`src/rtl/sprite_blitter.sv`:
```
// sprite_blitter: multi-cycle CHIP-8 sprite blitter with an internal
// DISP_W x DISP_H monochrome frame buffer.
//
// Sprites are XOR-drawn one byte-wide row per clock as a read-modify-write
// of one VRAM row. Pixels that were already lit when a set sprite bit hits
// them raise the collision flag reported on vf. Off-screen pixels are
// either wrapped or clipped, selected per draw. A multi-cycle clear and a
// power-up clear zero one VRAM row per clock. A registered read port lets
// the display scanner fetch whole rows independently of blitter activity.
//
// Ports:
//   clk, rst_n        clock (rising edge) and asynchronous active-low reset
//   clear_req         request a screen clear (sampled only when idle)
//   draw_req          request a sprite draw (sampled only when idle)
//   row, col          sprite start row (Vy) and column (Vx)
//   height            sprite height in rows (n), saturated to MAX_ROWS
//   wrap              1 = wrap off-screen pixels, 0 = clip them
//   sprite_data       sprite bytes, first row in the most significant byte
//   busy              operation in progress; requests are dropped
//   done              one-cycle pulse when a requested clear/draw completes
//   vf                collision result {7'b0, flag} of the last draw
//   rd_row, rd_data   scanner read port, one cycle latency, bit c = column c
module sprite_blitter #(
  parameter int DISP_W   = 64,
  parameter int DISP_H   = 32,
  parameter int MAX_ROWS = 15
) (
  input  logic                      clk,
  input  logic                      rst_n,
  input  logic                      clear_req,
  input  logic                      draw_req,
  input  logic [7:0]                row,
  input  logic [7:0]                col,
  input  logic [7:0]                height,
  input  logic                      wrap,
  input  logic [MAX_ROWS*8-1:0]     sprite_data,
  output logic                      busy,
  output logic                      done,
  output logic [7:0]                vf,
  input  logic [$clog2(DISP_H)-1:0] rd_row,
  output logic [DISP_W-1:0]         rd_data
);

  localparam int RW = $clog2(DISP_H);          // VRAM row index width
  localparam int XW = $clog2(DISP_W);          // pixel column index width
  localparam int HW = $clog2(MAX_ROWS + 1);    // saturated height width
  localparam int CW = (RW > HW) ? RW : HW;     // shared row counter width
  localparam int SW = MAX_ROWS * 8;            // sprite buffer width

  typedef enum logic [2:0] {
    INIT_CLR,
    IDLE,
    CLEAR,
    DRAW,
    FIN
  } state_t;

  state_t            state, next_state;
  logic [CW-1:0]     cnt;        // row being cleared, or sprite row index
  logic [XW-1:0]     x0;
  logic [RW-1:0]     y0;
  logic [HW-1:0]     h;
  logic              wrap_q;
  logic [SW-1:0]     spr_q;      // shifted left one byte per drawn row
  logic              coll_acc;

  logic [DISP_W-1:0] vram [DISP_H];

  logic              accept_clear;
  logic              accept_draw;

  // Row datapath for the current sprite row.
  logic [7:0]        spr_byte;
  logic [RW:0]       y_sum;
  logic              y_over;
  logic [RW-1:0]     y_idx;
  logic              row_on;
  logic [DISP_W-1:0] old_row;
  logic [DISP_W-1:0] mask;
  logic              row_coll;

  // VRAM write port.
  logic              wr_en;
  logic [RW-1:0]     wr_idx;
  logic [DISP_W-1:0] wr_val;

  logic [DISP_W-1:0] rd_word;

  assign accept_clear = (state == IDLE) && clear_req;
  assign accept_draw  = (state == IDLE) && !clear_req && draw_req;

  // ---------------------------------------------------------------------
  // FSM next state and Moore outputs
  // ---------------------------------------------------------------------
  // NOTE: every output of a combinational block gets a default before the
  // case statement, so no path leaves it unassigned and no latch is inferred.
  always_comb begin
    next_state = state;
    busy       = 1'b1;
    done       = 1'b0;
    case (state)
      INIT_CLR: begin
        if (cnt == CW'(DISP_H - 1)) next_state = IDLE;
      end
      IDLE: begin
        busy = 1'b0;
        if (accept_clear)      next_state = CLEAR;
        else if (accept_draw)  next_state = (height == 8'd0) ? FIN : DRAW;
      end
      CLEAR: begin
        if (cnt == CW'(DISP_H - 1)) next_state = FIN;
      end
      DRAW: begin
        if (cnt == CW'(h) - CW'(1)) next_state = FIN;
      end
      FIN: begin
        busy       = 1'b0;
        done       = 1'b1;
        next_state = IDLE;
      end
      default: next_state = INIT_CLR;
    endcase
  end

  // ---------------------------------------------------------------------
  // Sprite row datapath
  // ---------------------------------------------------------------------
  assign spr_byte = spr_q[SW-1 -: 8];

  // Start row is already reduced mod DISP_H and the row index is below
  // MAX_ROWS, so one conditional subtract implements the vertical wrap.
  assign y_sum   = {1'b0, y0} + (RW + 1)'(cnt);
  assign y_over  = (y_sum >= (RW + 1)'(DISP_H));
  assign y_idx   = y_over ? RW'(y_sum - (RW + 1)'(DISP_H)) : RW'(y_sum);
  assign row_on  = !y_over || wrap_q;
  assign old_row = vram[y_idx];

  // Columns wrap with a single subtract as well; with DISP_W >= 8 the eight
  // target columns are distinct, so each pixel is hit at most once.
  always_comb begin
    logic [XW:0] cx;
    mask = '0;
    for (int j = 0; j < 8; j++) begin
      cx = {1'b0, x0} + (XW + 1)'(j);
      if (spr_byte[7-j]) begin
        if (cx < (XW + 1)'(DISP_W))
          mask[XW'(cx)] = 1'b1;
        else if (wrap_q)
          mask[XW'(cx - (XW + 1)'(DISP_W))] = 1'b1;
      end
    end
  end

  assign row_coll = row_on && |(old_row & mask);

  always_comb begin
    wr_en  = 1'b0;
    wr_idx = '0;
    wr_val = '0;
    case (state)
      INIT_CLR, CLEAR: begin
        wr_en  = 1'b1;
        wr_idx = RW'(cnt);
      end
      DRAW: begin
        // Clipped rows still use their cycle but leave VRAM untouched.
        wr_en  = row_on;
        wr_idx = y_idx;
        wr_val = old_row ^ mask;
      end
      default: ;
    endcase
  end

  // ---------------------------------------------------------------------
  // Frame buffer
  // ---------------------------------------------------------------------
  // NOTE: the VRAM array has no reset; it is zeroed row by row by the
  // INIT_CLR sequence, which keeps it mappable onto plain RAM.
  always_ff @(posedge clk) begin
    if (wr_en) vram[wr_idx] <= wr_val;
  end

  generate
    if ((1 << RW) == DISP_H) begin : g_rd_full
      assign rd_word = vram[rd_row];
    end else begin : g_rd_guard
      assign rd_word = (rd_row < RW'(DISP_H)) ? vram[rd_row] : '0;
    end
  endgenerate

  // ---------------------------------------------------------------------
  // Control and datapath registers
  // ---------------------------------------------------------------------
  // NOTE: sequential state uses non-blocking assignments only, so every
  // register samples pre-edge values; this is also what gives the read port
  // the old contents of a row written in the same cycle.
  always_ff @(posedge clk or negedge rst_n) begin
    if (!rst_n) begin
      state    <= INIT_CLR;
      cnt      <= '0;
      x0       <= '0;
      y0       <= '0;
      h        <= '0;
      wrap_q   <= 1'b0;
      spr_q    <= '0;
      coll_acc <= 1'b0;
      vf       <= '0;
      rd_data  <= '0;
    end else begin
      state   <= next_state;
      rd_data <= rd_word;

      if ((next_state == state) &&
          (state == INIT_CLR || state == CLEAR || state == DRAW))
        cnt <= cnt + CW'(1);
      else
        cnt <= '0;

      if (accept_draw) begin
        x0       <= XW'(col % DISP_W);
        y0       <= RW'(row % DISP_H);
        h        <= (height > 8'(MAX_ROWS)) ? HW'(MAX_ROWS) : HW'(height);
        wrap_q   <= wrap;
        spr_q    <= sprite_data;
        coll_acc <= 1'b0;
        // A zero-height draw skips DRAW; its (empty) result lands here.
        if (height == 8'd0) vf <= '0;
      end

      if (state == DRAW) begin
        spr_q    <= spr_q << 8;
        coll_acc <= coll_acc | row_coll;
        // Loaded on entry to FIN so the flag is valid alongside done.
        if (next_state == FIN) vf <= {7'b0, coll_acc | row_coll};
      end
    end
  end

endmodule

```
`config.mk`:
```
export PLATFORM = ihp-sg13g2
export DESIGN_NAME = sprite_blitter
export DESIGN_NICKNAME = d
export VERILOG_FILES = /design/src/rtl/sprite_blitter.sv
export SDC_FILE = /design/constraint.sdc
export NUM_CORES = 2
export LEC_CHECK = 0
export BUFFER_PORTS_ARGS = -buffer_cell sg13g2_buf_2
export CAP_MARGIN = 20
export CORE_AREA = 18 18 813 1213
export CTS_BUF_LIST = sg13g2_buf_8 sg13g2_buf_16
export CTS_CLUSTER_SIZE = 4
export DETAILED_ROUTE_END_ITERATION = 10
export DIE_AREA = 0 0 831 1231
export PLACE_DENSITY = 0.42
export SLEW_MARGIN = 10
export SYNTH_ARGS = -nofsm -noshare
export SYNTH_HDL_FRONTEND = slang
export SYNTH_SLANG_ARGS = --single-unit
```
`constraint.sdc`:
```
create_clock -name clk -period 3.5 [get_ports clk]
set_clock_uncertainty 0.15 [all_clocks]
set_input_delay 0.175 -clock clk [delete_from_list [all_inputs] [get_ports clk]]
set_output_delay 0.175 -clock clk [all_outputs]
set_load 0.05 [all_outputs]
```
After elaboration in Yosys (flattened, before gate mapping)
Memories as Yosys holds them, arrays and structs flattened. A register that Yosys moved wholly into a read port is not among the register bits.
Cells that the tools add are included.
Cells by class
  equal/unequal tests: 8
  $add $sub $neg: 19
  $lt $le $gt $ge: 42
  bitwise logic cells: 17
  reduce and logical (&&, ||, !) cells: 33
  mux-type cells: 81
Operator list (count)
  $mux 64: 25
  $or 64x64->64: 14
  $mux 120: 2
  $lt 6x7->1 const B: 17
  $demux 1 s6: 16
  $ge 6x1->1 const B: 16
  $and 64x64->64: 1
  $reduce_or 64->1: 1
  $xor 64x64->64: 1
  $lt 7x7->1 const B: 7
  $sub 6x1->6 const B: 8
  $mux 8: 4
  $add 6x3->7 const B: 4
  $mux 1: 22
  $logic_and 1x1->1: 21
  $mux 3: 6
  $pmux 3 s5: 1
  $add 6x2->7 const B: 2
  $mux 5: 2
  $pmux 5 s2: 1
  $gt 8x4->1 const B: 1
  $logic_not 8->1: 1
  $add 6x1->7 const B: 1
  $add 5x5->6: 1
  18 further kinds: 25
Storage, ports and cells
  memories kept: 1
  word-level logic and storage cells: 210
  bits in writable memories: 2048
  output and inout bits: 74
  bits in registers: 153
Memory list
  vram: words 32, bits a word 64, rd ports 2, clocked after memory_dff 1, write ports 1, line 67  | logic [DISP_W-1:0] vram [DISP_H];

Depth between registers and ports, before layout
  depth after elaboration: 42
  mapped depth: 21
  depth with buffers taken out: 12

Worst setup path after synthesis
OpenSTA, ideal clock, no wires.
  path type: flip-flop to flip-flop
  start: reg cnt[1]
  end: reg coll_acc
  required time: 3226 ps
  cell stages (with the launch flop): 19
  slack: 1023 ps
  data arrival time: 2203 ps
  cell sequence: dfrbpq_1 buf_16 a22oi_1 buf_4 or3_2 buf_8 and2_2 buf_16 buf_16 buf_16 mux4_1 a21o_1 mux4_1 a22oi_1 nand4_1 nor4_2 nand4_1 nor3_2 o21ai_1
Between the ends
  cells in the longest elaborated chain, start to end: 9
  elaborated cells between the ends (all ways): 12
  those cells by class: 2 x add/sub; 1 x order compare; 2 x mux; 2 x bitwise; 4 x reduce/logical; 1 x memory
RTL lines
  start: declaration: line 59  | logic [CW-1:0] cnt;
  start signal: assignment: line 216  | cnt <= cnt + CW'(1);
  $add 5x5->6 *: line 132  | assign y_sum = {1'b0, y0} + (RW + 1)'(cnt);
  $sub 5x1->5 or $ge 6x6->1 (tied branches): line 134, 133
  $mux 5: line 134  | assign y_idx = y_over ? RW'(y_sum - (RW + 1)'(DISP_H)) : RW'(y_sum);
  $mem_v2 32x64
  $and 64x64->64: line 154  | assign row_coll = row_on && |(old_row & mask);
  $reduce_or 64->1: line 154
  $logic_and 1x1->1 *: line 154
  $or 1x1->1 *: line 233  | coll_acc <= coll_acc | row_coll;
  $mux 1 *: line 231  | if (state == DRAW) begin
  end signal: assignment: line 233
  end: declaration: line 65  | logic coll_acc;
Every way passes the cells marked *; elsewhere a longest branch is shown, timed or not.
A chain may end at the register's enable or synchronous reset.

Worst setup path after layout
  start: reg y0[1]
  end: reg vf[0]
Between the ends
  cells in the longest elaborated chain, start to end: 10
  elaborated cells between the ends (all ways): 13
  those cells by class: 2 x add/sub; 1 x order compare; 3 x mux; 2 x bitwise; 4 x reduce/logical; 1 x memory
RTL lines
  start: declaration: line 61  | logic [RW-1:0] y0;
  start signal: assignment: line 222  | y0 <= RW'(row % DISP_H);
  $add 5x5->6 *: line 132
  $sub 5x1->5 or $ge 6x6->1 (tied branches): line 134, 133
  $mux 5: line 134
  $mem_v2 32x64
  $and 64x64->64: line 154
  $reduce_or 64->1: line 154
  $logic_and 1x1->1 *: line 154
  $or 1x1->1 *: line 235  | if (next_state == FIN) vf <= {7'b0, coll_acc | row_coll};
  $mux 8 *: line 235
  $mux 8 *: line 231
  end signal: assignment: line 235
  end: declaration: line 39  | output logic [7:0] vf,
Marks and branches as above.

==> impl_metrics.ini <==
[placed_design]
hpwl_mm = 610
dp_slack_ps = -207
dpl-instance-area_mm2 = 0.257
io_buffers = 222
place_congestion = 0.509

[critical_path]
reg2reg_setup_slack_ps = 170
endpoint_kind = register
crit_buf_inv = 8
reg2reg_depth = 20
path_cells = xor2_1 > buf_4 > nor2_2 > buf_4 > buf_2 > buf_1 > and4_1 > nor4_2 > buf_1 > a221oi_1 > a21o_1 > nor4_1 > buf_2 > a22oi_1 > buf_4 > nor4_2 > nand4_1 > nor3_2 > buf_8 > o21ai_1
r2r-start = y0[1]
crit_fanout = 6
r2r_end = vf[0]
path_class = register to register
critical_path.top_delay_family = buffers and inverters
crit_required_ps = 3790
path_common_cell = buf_4
cp_slowest_cell = dfrbpq_2
crit_path_start_kind = register
cpPeakStageDelay_ps = 230
cp.arrival_ps = 3620

[final_layout]
synthToLayoutAreaGrowth_pct = 27.0
final_cell_area_mm2 = 0.300
final_util = 0.317
final_cell_mix = dfrbpq_1 (2260), tiehi (2048), nand2_1 (1760)
final_nets = 16100
layout_commonest_cell = dfrbpq_1
drive_gt1_frac = 0.124

[grt]
grt_usage = 0.0947
grt_max_degree = 17
overflow = 0
grt_pass1_wl_mm = 1050
antenna_found_initial = 39
grt_pass1_vias = 107000

[run]
drv_cap = 0

[sta]
fanout_violations = 12
fmax_mhz = 300
slew_headroom = 0.649
hold_viol_final = 0
worst_slew_pin_slew_ps = 879
maxSlewViolCount = 0
finalCriticalPeriod_ps = 3330
finalWorstSetupSlack_ps = 168
setup_viol = 0
rsz0062_at_grt = true
fin_crit_sh = 0.952
tns_ps = 0

[detailed_routing]
ant_nets = 0
vias = 108000
drt_wl_total_mm = 783
routedWlPerCell_um = 48.8
vias_per_cell = 6.75
first_pass_iters = 5
drt_iter0_markers = 7992
drc_errors = 0

[clock_network]
cts_buffer_depth = 4
cts-buffers-inserted = 704
cts_tree = built
clkLatencyLatePin_ps = 580
clock-sinks = 2265
clockRootBuffer = buf_16
h-tree-depth = 7
clkSlewWorstSetupHoldPaths_ps = 20

[die]
initial_core_util = 0.250
die_y_mm = 1.23
io_pins = 228
rows = 315
fp.coreArea_mm2 = 0.946
n_tap_cell = 0
dieArea_mm2 = 1.02
die_width_um = 831

[logic_synthesis]
yosys_register_bits = 2265
yosysSeqAreaShare = 0.470
synth.distinct_cells = 38
ys_warn_count = 1
synth.avg_cell_area_um2 = 20.1
syn-instance-count = 11700
netlist_area_mm2 = 0.236

[worst_hold_path]
min_path_cells = 1
holdCritStartpoint = vf[3]
hold_path_class = register to register
hold_end = vf[3]

[pwr]
irDropWorstVdd_v = 0.0293
p_leak_nw = 42500
power.density_mw_per_mm2 = 434
p_total_mw = 130

[run_status]
status = complete, but fails checks
violations = max-fanout violations
==> timing repair <==
action,CTS,global route
setup endpoints to repair,188,942
setup buffers,18,19
endpoints found under the hold margin,160,0
pin swaps,12,23
resized for setup,11,80
hold buffers,402,0
==> synthesized netlist by cell type, drive strengths merged <==
library cell	number	area [µm²]
a21oi	310	2820
o21ai	1559	14100
nor4	27	337
xor2	25	363
nor3	100	914
a22oi	506	5490
a21o	35	445
nand3b	12	152
or2	18	163
a221oi	128	1860
mux4	795	30300
nand3	369	3350
nand4	220	2400
and2	154	1400
or3	14	180
buf	1638	19400
tiehi	1	7.26
and3	34	432
dfrbpq	2265	111000
nand2	1764	12800
mux2	1312	23800
nand2b	50	454
inv	71	386
nor2b	15	136
or4	42	610
and4	60	871
nor2	170	1230
xnor2	43	624
==> state kept, by name, summed over array words and instances, names as in the netlist <==
name / flops
vram: 2048
spr_q: 120
rd_data: 64
vf: 8
x0: 6
cnt: 5
y0: 5
h: 4
state: 3
coll_acc: 1
wrap_q: 1
==> worst max-delay path by stage <==
stage	start	endpoint	slack, ps	cells after the start
floorplan	cnt[1]	coll_acc	1020	18
global placement	y0[0]	coll_acc	-290	16
detailed placement	y0[0]	vf[0]	-210	16
CTS	y0[0]	vf[0]	-6	17
global route	y0[1]	vram[23][56]	-40	23
finish	y0[1]	vf[0]	170	20
==> area by class of cell <==
cell class	count	area [µm²]
inverters	71	386
diodes	21	114
repair buffers	3093	32800
tie cells	2048	14900
clock inverters	2	12.7
multi-input cells	7762	105000
clock buffers	777	35200
fillers	60700	646000
flip-flops and latches	2265	111000
==> where the power goes <==
group | switching (mW) | total (mW) | internal [mW]
combinational | 27.0 | 46.2 | 19.2
sequential | 1.38 | 39.7 | 38.3
clock | 12.2 | 44.3 | 32.1
==> layer usage <==
metal   global-route usage  up-vias  wire length [µm]
Metal5                   0        -               717
Metal4             0.00553       86             38900
Metal3               0.144     3496            329000
Metal2               0.238    52600            415000
Metal1                   -    52100                 -
==> cell families after synthesis <==
group                     after synthesis  share of synthesized area
and+or+nand+nor                      3049                      0.108
AOI/OAI and AO/OA                    2538                      0.105
DFF                                  2265                      0.470
muxes                                2107                      0.229
buffers and inverters                1709                     0.0840
xor gates and xnor gates               68                    0.00418
other                                   1                  0.0000307
==> through the flow <==
stage | hold slack [ps] | std cells
after global routing | 38.0 | 16000
after floorplan | 112 | 13800
after CTS | 3.80 | 16000
after global placement | 115 | 14800
final | 117 | 16000
after detailed placement | 116 | 14800
No activity file was read; power rests on OpenSTA's default activity.
